===== config.mk =====
export PLATFORM = asap7
export DESIGN_NAME = instr_encoder
export DESIGN_NICKNAME = d
export VERILOG_FILES = /design/src/rtl/instr_encoder.sv
export SDC_FILE = /design/constraint.sdc
export NUM_CORES = 1
export LEC_CHECK = 0
export ABC_CLOCK_PERIOD_IN_PS = 1108
export BUFFER_PORTS_ARGS = -buffer_cell BUFx2_ASAP7_75t_R
export CAP_MARGIN = 20
export CORE_UTILIZATION = 60
export CORNER = BC
export DETAILED_ROUTE_END_ITERATION = 12
export PLACE_DENSITY_LB_ADDON = 0.2
export SYNTH_ARGS = -nofsm -noshare
export SYNTH_HDL_FRONTEND = slang
export SYNTH_SLANG_ARGS = --single-unit

===== constraint.sdc =====
# times in ps, capacitances in fF
create_clock -name clk -period 1108 [get_ports clk]
set_input_delay 221.6 -clock clk [delete_from_list [all_inputs] [get_ports clk]]
set_output_delay 221.6 -clock clk [all_outputs]
set_load 2 [all_outputs]

===== src/rtl/instr_encoder.sv =====
// Instruction encoder / program loader.
// Packs field-level instruction requests into 16-bit words, queues them in a
// small FIFO and writes them into instruction memory from a base address.
// Optional feature macro: INSTR_ENC_CHECKSUM_EN (running 16-bit sum of written words).
module instr_encoder #(
    parameter int unsigned ADDR_W = 9,
    parameter int unsigned DEPTH  = 4
) (
    input  logic              clk,
    input  logic              rst,
    input  logic              start,
    input  logic [ADDR_W-1:0] base_addr,
    input  logic              in_valid,
    output logic              in_ready,
    input  logic              in_last,
    input  logic [3:0]        in_opcode,
    input  logic [2:0]        in_rd,
    input  logic [2:0]        in_rs,
    input  logic [2:0]        in_rt,
    input  logic [2:0]        in_funct,
    input  logic [5:0]        in_const,
    input  logic [8:0]        in_addr,
    output logic              mem_we,
    input  logic              mem_ready,
    output logic [ADDR_W-1:0] mem_addr,
    output logic [15:0]       mem_wdata,
    output logic              busy,
    output logic              done,
    output logic [ADDR_W:0]   wr_count,
    output logic              err,
    output logic [15:0]       csum
);

    localparam int unsigned PW   = (DEPTH > 1) ? $clog2(DEPTH) : 1;
    localparam int unsigned CW   = PW + 1;
    localparam int unsigned CNTW = ADDR_W + 1;

    typedef enum logic [1:0] {
        S_IDLE,
        S_RUN,
        S_DRAIN,
        S_DONE
    } state_t;

    state_t        state;
    logic [15:0]   fifo_mem [DEPTH];
    logic [PW-1:0] rd_ptr;
    logic [PW-1:0] wr_ptr;
    logic [CW-1:0] count;

    logic [15:0]   packed_word;
    logic          legal;
    logic          accept;
    logic          push;
    logic          pop;
    logic [CW-1:0] count_nxt;
    logic [CW-1:0] remain;
    logic [PW-1:0] rd_nxt;
    logic [15:0]   head_nxt;

    // Field packing by instruction format; opcodes 13-15 are illegal
    always_comb begin
        packed_word = {in_funct, in_rt, in_rs, in_rd, in_opcode};
        legal       = 1'b1;
        case (in_opcode)
            4'd5, 4'd7:          packed_word = {in_const, in_rs, in_rd, in_opcode};
            4'd8:                packed_word = {in_const, in_rs, in_rt, in_opcode};
            4'd9:                packed_word = {in_funct, in_addr, in_opcode};
            4'd13, 4'd14, 4'd15: legal = 1'b0;
            default:             packed_word = {in_funct, in_rt, in_rs, in_rd, in_opcode};
        endcase
    end

    // Handshakes and next FIFO head; an empty queue bypasses the incoming word
    always_comb begin
        accept    = in_valid && in_ready && (state == S_RUN);
        push      = accept && legal;
        pop       = mem_we && mem_ready;
        count_nxt = count + CW'(push) - CW'(pop);
        remain    = count - CW'(pop);
        rd_nxt    = rd_ptr + PW'(pop);
        head_nxt  = (remain == '0) ? packed_word : fifo_mem[rd_nxt];
    end

    // FIFO storage; contents need no reset since count governs validity
    always_ff @(posedge clk) begin
        if (push) begin
            fifo_mem[wr_ptr] <= packed_word;
        end
    end

    // Control FSM, FIFO pointers and registered write port
    always_ff @(posedge clk) begin
        if (rst) begin
            state     <= S_IDLE;
            rd_ptr    <= '0;
            wr_ptr    <= '0;
            count     <= '0;
            in_ready  <= 1'b0;
            mem_we    <= 1'b0;
            mem_addr  <= '0;
            mem_wdata <= '0;
            busy      <= 1'b0;
            done      <= 1'b0;
            wr_count  <= '0;
            err       <= 1'b0;
        end else begin
            count  <= count_nxt;
            rd_ptr <= rd_nxt;
            if (push) begin
                wr_ptr <= wr_ptr + PW'(1);
            end
            mem_we <= (count_nxt != '0);
            if (count_nxt != '0) begin
                mem_wdata <= head_nxt;
            end
            if (pop) begin
                mem_addr <= mem_addr + ADDR_W'(1);
                wr_count <= wr_count + CNTW'(1);
            end
            if (accept && !legal) begin
                err <= 1'b1;
            end
            done <= 1'b0;

            case (state)
                S_IDLE: begin
                    in_ready <= 1'b0;
                    busy     <= 1'b0;
                    if (start) begin
                        state    <= S_RUN;
                        mem_addr <= base_addr;
                        wr_count <= '0;
                        err      <= 1'b0;
                        in_ready <= 1'b1;
                        busy     <= 1'b1;
                    end
                end
                S_RUN: begin
                    busy <= 1'b1;
                    if (accept && in_last) begin
                        state    <= S_DRAIN;
                        in_ready <= 1'b0;
                    end else begin
                        in_ready <= (count_nxt != CW'(DEPTH));
                    end
                end
                S_DRAIN: begin
                    in_ready <= 1'b0;
                    busy     <= 1'b1;
                    if (count == '0 && !mem_we) begin
                        state <= S_DONE;
                        done  <= 1'b1;
                    end
                end
                default: begin
                    in_ready <= 1'b0;
                    busy     <= 1'b0;
                    state    <= S_IDLE;
                end
            endcase
        end
    end

`ifdef INSTR_ENC_CHECKSUM_EN
    // Wrapping sum of every word accepted by memory during the current load
    always_ff @(posedge clk) begin
        if (rst) begin
            csum <= '0;
        end else if (state == S_IDLE && start) begin
            csum <= '0;
        end else if (pop) begin
            csum <= csum + mem_wdata;
        end
    end
`else
    assign csum = '0;
`endif

endmodule


==> Word level (Yosys, flattened, before mapping) <==
Memories as Yosys holds them, arrays and structs flattened.
Index checks and enable logic that the tools add are counted.
{ "op_classes": {"eq_ne": 13, "n_addsub": 7, "n_mux": 23, "n_reduce_logical": 17, "n_bitwise": 1} }
{ "ops": {"columns": ["cell", "n"], "rows": [
  ["case mux 16 bit (3 select lines)", 1],
  ["2-to-1 mux 10 bit", 3],
  ["2-to-1 mux 9 bit", 3],
  ["== test 4 bit (second input constant)", 5],
  ["2-to-1 mux 16 bit", 1],
  ["adder 10 x 1 -> 10 bit (second input constant)", 1],
  ["adder 9 x 1 -> 9 bit (second input constant)", 1],
  ["2-to-1 mux 1 bit", 9],
  ["== test 4 x 3 -> 1 bit (second input constant)", 2],
  ["logical AND 1 bit", 7],
  ["logical NOT 3 bit", 2],
  ["2-to-1 mux 2 bit", 3],
  ["case mux 2 bit (3 select lines)", 1],
  ["OR reduction 2 bit", 3],
  ["subtractor 3 x 1 -> 3 bit", 2],
  ["!= test 2 bit (second input constant)", 2],
  ["case mux 1 bit (2 select lines)", 2],
  ["adder 3 x 1 -> 3 bit", 1],
  ["!= test 3 bit (second input constant)", 1],
  ["AND reduction 3 bit", 1],
  ["nonzero test 3 bit", 1],
  ["OR reduction 3 bit", 1],
  ["adder 2 x 1 -> 2 bit", 1],
  ["adder 2 x 1 -> 2 bit (second input constant)", 1],
  ["6 further kinds", 6]
]} }
{ "totals": {"memories": 1, "ff_bits": 49, "output_inout_bits": 56, "ram_bits": 64, "word_cells": 74, "inputBits": 46} }
{ "mem_list": {"columns": ["name", "depth", "width", "read_ports", "rd_ports_with_merged_regs", "write_ports", "line_no", "text"], "rows": [
  ["fifo_mem", 4, 16, 1, 0, 1, "46", "logic [15:0] fifo_mem [DEPTH];"]
]} }

==> Longest topological paths before layout <==
Gate-level depths: netlist of the first run.
{ "depth": {"ltp_word": 9, "ltp_mapped": 14, "ltp_nobuf": 12} }

==> Worst setup path after synthesis of the first run <==
OpenSTA, ideal clock, no wires.
{ "synth_timing": {"kind": "input port to flip-flop", "start": "input port in_opcode[3]", "end": "register mem_wdata[4]", "cell_stages": 14, "t_required_ps": 1092.7, "slack_ps": 581.3, "t_arrival_ps": 511.4, "cell_sequence": "BUFx6f -> OA211x2 -> OR5x1 -> BUFx6f -> NAND2x1 -> AOI21x1 -> FAx1 -> XOR2x2 -> XNOR2x2 -> AND2x2 -> OAI21x1 -> BUFx6f -> AND3x1 -> AO221x2"} }
{ "synth_via": {"elab_chain_cells": 7} }
{ "synth_rtl": {"columns": ["item", "line_no", "text"], "rows": [
  ["from (decl)", "16", "input logic [3:0] in_opcode,"],
  ["== test 4 bit", "65", "case (in_opcode)"],
  ["OR reduction 3 bit", "65", null],
  ["2-to-1 mux 1 bit", "65", null],
  ["logical AND 1 bit", "77", "push = accept && legal;"],
  ["adder 3 x 1 -> 3 bit", "79", "count_nxt = count + CW'(push) - CW'(pop);"],
  ["subtractor 3 x 1 -> 3 bit", "79", null],
  ["nonzero test 3 bit", "114", "if (count_nxt != '0) begin"],
  ["to (signal assigned)", "115", "mem_wdata <= head_nxt;"],
  ["to (decl)", "26", "output logic [15:0] mem_wdata,"]
]} }
Several ways; a longest one is shown, not always the timed one.
A chain may end at the register's enable or synchronous reset.

==> Worst setup path in the final report of the first run <==
{ "layout_timing": {"start": "input port in_opcode[3]", "end": "register mem_wdata[2]"} }
{ "layout_via": {"elab_chain_cells": 7} }
{ "layout_rtl": {"columns": ["item", "line_no"], "rows": [
  ["== test 4 bit", "65"],
  ["OR reduction 3 bit *", "65"],
  ["2-to-1 mux 1 bit *", "65"],
  ["logical AND 1 bit *", "77"],
  ["adder 3 x 1 -> 3 bit *", "79"],
  ["subtractor 3 x 1 -> 3 bit *", "79"],
  ["nonzero test 3 bit *", "114"]
]} }
Every way passes the cells marked *; elsewhere a longest branch is shown, timed or not.

==> flow_metrics.py, run 1 <==
metrics = {
    "timing": {
        "post-route-min-period_ps": 537.6,
        "tns_ps": 0,
        "slew_headroom": 0.2760,
        "drv_slew": 0,
        "rsz0062_at_grt": "false",
        "hold_slack_ps": 44.63,
        "post-route-period-util": 0.4852,
        "max_freq_mhz": 1860,
        "finalHoldViolCount": 0,
        "skew_ps": 3.296,
        "tightestPinTransition_ps": 231.7,
        "finalSetupViolCount": 0,
    },
    "layout": {
        "nFillCells": 734,
        "final_common_cell": "DFFHQNx1",
        "layout-drive-gt1-share": 0.3840,
        "fin_nets": 784,
        "n_antenna_cell": 0,
        "fin_cells": 836,
        "layout_common_cells": "DFFHQNx1 (113), NAND2x1 (103), BUFx2 (88), OA21x2 (85), INVx1 (56)",
        "multi_input_area_sq_um": 45.58,
        "fin_area_sq_um": 95.62,
        "seq_area_sq_um": 32.95,
        "syn_to_final_growth_pct": 11.64,
    },
    "drt": {
        "route.detailed.drc": 0,
        "drt-total-wl_microns": 1680,
        "wl_m3_microns": 823,
        "wirelength_m2_microns": 638,
        "wl_per_cell_microns": 2.010,
        "dr.pass1.iters": 4,
        "drt_iter0_markers": 124,
        "m4_length_microns": 180,
        "antenna_left": 0,
        "num_vias": 6114,
        "vias_per_cell": 7.313,
    },
    "setup_path": {
        "critPathMaxStageDelay_ps": 59,
        "crit_family": "compound AO/OA/AOI/OAI gates",
        "crit_type": "in -> reg",
        "end_kind": "register",
        "arrival_ps": 590,
        "cp_slowest_cell": "OR5x1",
        "worstPathRequired_ps": 1160,
        "cp_num_buf_inv": 1,
        "start_kind": "primary input",
        "path_cells": "BUFx2 > OA211x2 > OR5x1 > NAND2x1 > AOI21x1 > FAx1 > XOR2x2 > XNOR2x2 > AND2x2 > OAI21x1 > OA211x2 > AO32x1",
        "worst_path_most_repeated_cell": "OA211x2",
        "worstPathMaxFanout": 17,
    },
    "synthesis": {
        "synth_flop_cell": "DFFHQNx1",
        "yosysSeqAreaShare": 0.3847,
        "syn-cell-area_sq_um": 85.64,
        "ys_types": 33,
        "ys_top_cells_by_area": "DFFHQNx1 (38%), NAND2x1 (11%), OA21x2 (10%), BUFx2 (4.5%), AND2x2 (3.1%)",
        "synth_seq_cells": 113,
        "yosysTopAreaCell": "DFFHQNx1",
        "synthCells": 677,
        "ys_async_sr_fraction": 0,
        "yosysWarnings": 1,
        "synth_top_area_frac": 0.3847,
        "synth_area_per_cell_sq_um": 0.1265,
    },
    "power_and_ir_drop": {
        "p_leak_uw": 0.05906,
        "ir_drop_uv": 2403,
        "cellPowerDensity_mw_per_mm2": 6743,
        "total_power_uw": 644.7,
    },
    "flow_run": {
        "max_cap_violations": 0,
    },
    "place": {
        "io_buffers": 85,
        "gp_congestion": 0.5454,
        "place_hpwl_microns": 1151,
        "dp_cells": 804,
        "postPlaceCellArea_sq_um": 90.44,
    },
    "outcome": {
        "status": "finished, final reports clean",
    },
    "clock_network": {
        "cts_buffers": 17,
        "cts-hold-fix-buffers": 0,
        "clkSinkCount": 113,
        "cts_setup_buffers": 0,
        "insertion_delay_ps": 61,
        "clkTransAtPathRegs_ps": 10,
        "cts_resized": 0,
        "clk_path_buf_depth": 2,
        "root_buffer": "BUFx4",
        "cts_tree": "built",
        "htree_num_levels": 4,
    },
    "die": {
        "rows": 43,
        "die_w_microns": 13.95,
        "fp.coreArea_sq_um": 137.9,
        "die_height_microns": 13.95,
        "die_area_sq_um": 194.5,
        "ioPinCount": 102,
        "start_util": 0.6209,
    },
    "grt": {
        "grt_pass1_wl_microns": 2714,
        "grt_max_degree": 36,
        "grt_pass1_vias": 5806,
        "grt_usage": 0.1070,
        "grt-ovfl-total": 0,
    },
    "worst_hold_path": {
        "hold_class": "reg -> reg",
    },
}
final timing paths:
path	start	endpoint	slack, ps	cells after the start
setup / recovery	in_opcode[3]	mem_wdata[2]	570	12
hold / removal	fifo_mem[3][6]	fifo_mem[3][6]	45	2
setup reg to reg	state[1]	mem_wdata[2]	733	11
hold reg to reg	fifo_mem[3][6]	fifo_mem[3][6]	45	2
routing by layer:
metal | up-vias | share of wire | GRT usage
M2 | 3278 | 0.38 | 0.2341
M6 | 0 | 0 | 0
M1 | 2398 | - | -
M7 | - | 0 | 0
M4 | 43 | 0.11 | 0.03962
M5 | 0 | 0.023 | 0.02790
M3 | 395 | 0.49 | 0.2192
worst min-delay path, cell delays in order (launching register included):
cell and delay (ps):
DFFHQNx1 37, NAND2x1 7, OA21x2 11
flip-flops by register name, summed over array words and instances (netlist names):
register	count
wr_ptr	2
mem_addr	9
done	1
rd_ptr	2
mem_we	1
busy	1
in_ready	1
mem_wdata	16
wr_count	10
err	1
fifo_mem	64
state	2
count	3
synthesized netlist by cell type (all sizes together), types with 3 or more instances:
cell type / number
DFFHQN: 113
NAND2: 103
OA21: 85
BUF: 59
INV: 57
AND2: 31
AND3: 29
AO21: 26
OR3: 26
AOI21: 19
NOR2: 19
OA211: 19
AO32: 14
XNOR2: 14
OR2: 11
AO221: 10
AND4: 8
OAI21: 7
OAI22: 6
AOI211: 4
OR5: 4
AO31: 3
OA22: 3
OR4: 3
final cells by class:
type	count	area share
flip-flops and latches	113	0.3446
multi-input cells	447	0.4767
clock buffers	31	0.05337
inverters	57	0.02623
tie cells	16	0.007319
clock inverters	1	0.0007624
repair buffers	85	0.06481
well taps	86	0.02623
logic make-up (layout without fill, tap and decap cells):
family	after synthesis	after routing	synth area share
xor gates and xnor gates	15	15	0.02809
adders and majority gates	1	1	0.002383
and+or+nand+nor	235	235	0.2443
other	1	16	0.0005107
buffers and inverters	116	174	0.08257
DFF	113	113	0.3847
AOI/OAI and AO/OA	196	196	0.2574
per-stage QoR:
stage	util	setup WS, ps
after global routing	0.6932	563.5
final	0.6932	570.4
after detailed placement	0.6557	511.5
after global placement	0.6557	523.0
after CTS	0.6932	575.7
after floorplan	-	581.3
where the power goes:
part	leakage, uW	total, uW	internal, uW	switching, uW
clock network	0.00463	182	120	62.1
registers	0.0167	229	206	23.4
logic	0.0377	233	119	114
No activity file was read; power rests on OpenSTA's default activity.
==> run 2: changes to the inputs <==
ABC_AREA = 1   (was unset)
ABC_CLOCK_PERIOD_IN_PS = 550   (was 1108)
CORE_UTILIZATION = 58   (was 60)
clock period = 550 ps   (was 1108 ps; I/O delays follow)
==> flow_metrics.py, run 2 <==
metrics = {
    "clock_network": {
        "insertion_delay_ps": 63,
        "clkTransAtPathRegs_ps": 11,
        "cts_setup_buffers": 0,
        "root_buffer": "BUFx4",
        "cts_tree": "built",
        "clk_path_buf_depth": 2,
        "cts_resized": 0,
        "htree_num_levels": 4,
        "clkSinkCount": 113,
        "cts_buffers": 17,
        "cts-hold-fix-buffers": 0,
    },
    "layout": {
        "multi_input_area_sq_um": 47.81,
        "layout-drive-gt1-share": 0.2308,
        "n_antenna_cell": 0,
        "fin_nets": 880,
        "nFillCells": 797,
        "fin_cells": 935,
        "largest_reg_flops": 64,
        "seq_area_sq_um": 32.95,
        "layout_common_cells": "INVx1 (120), DFFHQNx1 (113), NOR2x1 (96), BUFx2 (87), NAND2x1 (84)",
        "reg_top3": "fifo_mem (64), mem_wdata (16), wr_count (10)",
        "syn_to_final_growth_pct": 13.21,
        "final_common_cell": "INVx1",
        "largest_register": "fifo_mem",
    },
    "synthesis": {
        "syn-cell-area_sq_um": 90.38,
        "synth_flop_cell": "DFFHQNx1",
        "synth_top_area_frac": 0.3646,
        "synth_area_per_cell_sq_um": 0.1183,
        "synth_seq_cells": 113,
        "ys_top_cells_by_area": "DFFHQNx1 (36%), NOR2x1 (9.3%), NAND2x1 (8.1%), AO21x1 (7.1%), AOI21x1 (5.9%)",
        "post-synth-top-count-cell": "INVx1",
        "ys_types": 30,
        "ys_top_cells_by_count": "INVx1 (120), DFFHQNx1 (113), NOR2x1 (96), NAND2x1 (84), AO21x1 (73)",
        "yosysTopAreaCell": "DFFHQNx1",
        "synthCells": 764,
        "yosysWarnings": 1,
        "yosysSeqAreaShare": 0.3646,
        "ys_async_sr_fraction": 0,
    },
    "timing": {
        "max_freq_mhz": 2692,
        "rsz0062_at_grt": "false",
        "skew_ps": 5.886,
        "drv_slew": 0,
        "post-route-min-period_ps": 371.4,
        "finalSetupViolCount": 0,
        "post-route-period-util": 0.6753,
        "finalHoldViolCount": 0,
        "slew_headroom": 0.3247,
        "tightestPinTransition_ps": 216.1,
        "tns_ps": 0,
    },
    "drt": {
        "drt-total-wl_microns": 1727,
        "m4_length_microns": 141,
        "wl_m3_microns": 834,
        "drt_iter0_markers": 148,
        "route.detailed.drc": 0,
        "vias_per_cell": 6.658,
        "antenna_left": 0,
        "num_vias": 6225,
        "wl_per_cell_microns": 1.847,
        "dr.pass1.iters": 4,
        "wirelength_m2_microns": 679,
    },
    "place": {
        "dp_cells": 904,
        "place_hpwl_microns": 1272,
        "io_buffers": 85,
        "gp_congestion": 0.5812,
    },
    "grt": {
        "grt_pass1_vias": 5912,
        "grt_usage": 0.1039,
        "grt_pass1_wl_microns": 2781,
        "grt_max_degree": 42,
        "grt-busiest-layer": "M2",
        "use_m4": 0.02942,
        "use_m3": 0.2111,
        "grt-ovfl-total": 0,
        "use_m2": 0.2287,
    },
    "setup_path": {
        "end_kind": "register",
        "arrival_ps": 417,
        "worstPathRequired_ps": 596,
        "crit_type": "in -> reg",
        "worst_path_most_repeated_cell": "OAI21x1",
        "critPathMaxStageDelay_ps": 45,
        "worstPathMaxFanout": 16,
        "cp_num_buf_inv": 5,
        "cp_slowest_cell": "FAx1",
        "crit_family": "simple AND/OR/NAND/NOR gates",
        "path_cells": "BUFx2 > NOR2x1 > NOR2x2 > OAI21x1 > INVx2 > OAI21x1 > INVx1 > FAx1 > INVx1 > AOI21x1 > BUFx12f > NAND2x2 > NAND2x1 > OAI21x1",
        "start_kind": "primary input",
    },
    "flow_run": {
        "max_cap_violations": 0,
    },
    "die": {
        "fp.coreArea_sq_um": 150.9,
        "ioPinCount": 102,
        "die_area_sq_um": 209.8,
        "die_w_microns": 14.48,
        "start_util": 0.5989,
        "rows": 45,
        "die_height_microns": 14.48,
    },
    "worst_hold_path": {
        "hold_class": "reg -> reg",
    },
    "power_and_ir_drop": {
        "total_power_uw": 1597,
        "p_leak_uw": 0.06340,
        "cellPowerDensity_mw_per_mm2": 15610,
        "ir_drop_uv": 4983,
    },
    "outcome": {
        "status": "finished, final reports clean",
    },
}
run 2: worst reg2reg max path, stage delays in order, from the launching register on:
cell,delay [ps]
DFFHQNx1,50
INVx2,15
NOR2x2,13
NAND2x2,17
OAI21x1,15
INVx2,12
OAI21x1,13
INVx1,13
FAx1,45
INVx1,16
AOI21x1,29
BUFx12f,29
NAND2x2,39
NAND2x1,19
OAI21x1,11
run 2: metrics by stage:
step	util	setup slack, ps	hold WS [ps]	cell area (sq um)
2_1_floorplan	-	197.1	38.04	91.04
3_3_place_gp	0.6350	83.22	39.37	95.82
3_5_place_dp	0.6367	122.9	39.49	96.08
4_1_cts	0.6781	184.7	40.19	102.3
5_1_grt	0.6781	167.0	41.92	102.3
6_report	0.6781	178.6	40.40	102.3
run 2: layer usage:
layer	vias to the layer above	share of wire
M1	2510	-
M2	3335	0.39
M3	308	0.48
M4	72	0.082
M5	0	0.041
M6	0	0
M7	-	0
run 2: cells by family after synthesis:
family	after synthesis	synth area share
AO/OA/AOI/OAI	199	0.2297
XOR/XNOR	11	0.01952
adder cells (fa/ha/maj)	1	0.002258
buffers and inverters	176	0.1060
flip-flops	113	0.3646
other	1	0.0004839
AND/OR/NAND/NOR	263	0.2775
run 2: layout make-up:
type / instances / area share
timing repair buffer: 86 / 0.06312
tie: 16 / 0.006840
tap: 90 / 0.02565
inverter: 125 / 0.05415
sequential: 113 / 0.3220
clock inverter: 3 / 0.002422
multi-input combinational: 474 / 0.4672
clock buffer: 28 / 0.05856
run 2: final timing paths:
path,from,to,slack [ps],depth (start not counted)
worst max-delay path,in_opcode[0],mem_wdata[14],179,14
worst min-delay path,wr_count[7],wr_count[7],40,1
worst max register to register,state[1],mem_wdata[14],204,14
worst min register to register,wr_count[7],wr_count[7],40,1
run 2: where the power goes:
part / internal [uW] / switching (uW)
registers: 416 / 36.2
clock network: 309 / 137
logic: 270 / 429
total: 995 / 602
==> run 3: changes to the inputs <==
ABC_CLOCK_PERIOD_IN_PS = 330   (was 550)
CORE_UTILIZATION = 53   (was 58)
clock period = 330 ps   (was 550 ps; I/O delays follow)
==> flow_metrics.py, run 3 (same netlist as run 2, synthesis figures left out) <==
metrics = {
    "outcome": {
        "status": "finished, final reports clean",
    },
    "drt": {
        "wirelength_m2_microns": 661,
        "num_vias": 6140,
        "wl_per_cell_microns": 1.781,
        "vias_per_cell": 6.403,
        "drt-total-wl_microns": 1708,
        "dr.pass1.iters": 4,
        "route.detailed.drc": 0,
        "wl_m3_microns": 841,
        "drt_iter0_markers": 59,
        "m4_length_microns": 161,
        "antenna_left": 0,
    },
    "die": {
        "rows": 48,
        "ioPinCount": 102,
        "die_area_sq_um": 226.7,
        "fp.coreArea_sq_um": 168.7,
        "die_height_microns": 15.06,
        "die_w_microns": 15.06,
        "start_util": 0.5359,
    },
    "layout": {
        "final_common_cell": "INVx1",
        "reg_top3": "fifo_mem (64), mem_wdata (16), wr_count (10)",
        "syn_to_final_growth_pct": 14.16,
        "fin_nets": 898,
        "n_antenna_cell": 0,
        "largest_reg_flops": 64,
        "layout-drive-gt1-share": 0.2468,
        "largest_register": "fifo_mem",
        "layout_common_cells": "INVx1 (120), DFFHQNx1 (113), NOR2x1 (96), BUFx2 (88), NAND2x1 (84)",
        "fin_cells": 959,
    },
    "timing": {
        "finalSetupViolCount": 0,
        "finalHoldViolCount": 0,
        "tightestPinTransition_ps": 110.4,
        "drv_slew": 0,
        "post-route-period-util": 0.9042,
        "tns_ps": 0,
        "post-route-min-period_ps": 298.4,
        "skew_ps": 8.130,
        "max_freq_mhz": 3351,
        "slew_headroom": 0.6550,
        "rsz0062_at_grt": "false",
    },
    "setup_path": {
        "arrival_ps": 346,
        "worstPathMaxFanout": 12,
        "end_kind": "register",
        "cp_num_buf_inv": 5,
        "start_kind": "register",
        "rr_worst_depth": 13,
        "r2r_slack_ps": 32,
        "crit_family": "buffers and inverters",
        "worst-path-stages": 13,
        "crit_type": "reg -> reg",
        "worstPathRequired_ps": 378,
        "r2r_end": "in_ready",
        "timing.rr.start": "state[1]",
        "critPathMaxStageDelay_ps": 50,
        "path_cells": "INVx2 > NOR2x2 > NAND2x2 > OAI21x1 > INVx2 > OAI21x1 > INVx1 > FAx1 > INVx1 > AOI21x1 > BUFx3 > AO21x1 > AOI21x1",
        "cp_slowest_cell": "DFFHQNx1",
    },
    "clock_network": {
        "cts_buffers": 17,
        "insertion_delay_ps": 65,
        "root_buffer": "BUFx4",
        "clk_path_buf_depth": 2,
        "cts-hold-fix-buffers": 0,
        "cts_resized": 0,
        "cts_setup_buffers": 0,
        "htree_num_levels": 4,
        "cts_tree": "built",
        "clkSinkCount": 113,
        "clkTransAtPathRegs_ps": 10,
    },
    "flow_run": {
        "max_cap_violations": 0,
    },
    "power_and_ir_drop": {
        "cellPowerDensity_mw_per_mm2": 24810,
        "p_leak_uw": 0.06401,
        "ir_drop_uv": 10380,
    },
    "grt": {
        "grt-ovfl-total": 0,
        "grt_pass1_vias": 5911,
        "grt_usage": 0.09516,
        "grt_max_degree": 42,
        "grt_pass1_wl_microns": 2773,
    },
    "worst_hold_path": {
        "min_from": "base_addr[7]",
        "min_path_cells": 3,
        "min_to": "mem_addr[7]",
        "hold_class": "in -> reg",
    },
    "place": {
        "io_buffers": 85,
        "place_hpwl_microns": 1273,
        "gp_congestion": 0.5526,
        "dp_cells": 928,
    },
}
## run 3: cell count changes in the layout (fill, tap and decap cells not counted), sizes merged
cell,before,now
BUF,114,134
INV,128,126
## run 3: how the worst max path moves through the flow
stage,startpoint,to,slack [ps]
3_5_place_dp,in_opcode[1],mem_wdata[14],3
3_3_place_gp,in_opcode[1],mem_wdata[14],13
2_1_floorplan,in_opcode[3],mem_wdata[13],21
5_1_grt,state[1],mem_wdata[14],22
6_report,state[1],in_ready,32
4_1_cts,state[1],in_ready,34
## run 3: final cells by class
class / instances / area [sq um]
Clock buffer: 30 / 5.220
Tap cell: 96 / 2.799
Timing Repair Buffer: 104 / 8.092
Multi-Input combinational cell: 474 / 47.81
Clock inverter: 1 / 0.07290
Sequential cell: 113 / 32.95
Fill cell: 905 / 65.48
Tie cell: 16 / 0.6998
Inverter: 125 / 5.540
## run 3: where the power goes
group	leakage [uW]	switching, uW	total (uW)	internal, uW
registers	0.0169	59.4	754	694
logic	0.0423	719	1170	447
clock network	0.00482	215	640	425
## run 3: worst min-delay path: cells and delay by family
kind	cells	cell delay (ps)
compound gates	2	15
buf+inv	1	11
## run 3: routing by layer
layer / vias to the layer above / track usage / part of all wire
M2: 3208 / 0.2136 / 0.39
M5: 0 / 0.02645 / 0.026
M3: 319 / 0.1912 / 0.49
M6: 0 / 0 / 0
M1: 2546 / - / -
M4: 67 / 0.03184 / 0.094
M7: - / 0 / 0
## run 3: stage by stage
stage	total power (uW)	setup WS, ps	cell area (sq um)	util	hold slack [ps]
final	2560	31.62	103.2	0.6118	15.76
after global routing	2644	21.55	103.2	0.6118	13.74
after CTS	2571	34.17	103.2	0.6118	19.16
after detailed placement	1939	3.056	97.89	0.5804	39.84
after global placement	1921	13.45	97.89	0.5804	39.21
after floorplan	1794	21.08	91.04	-	38.04
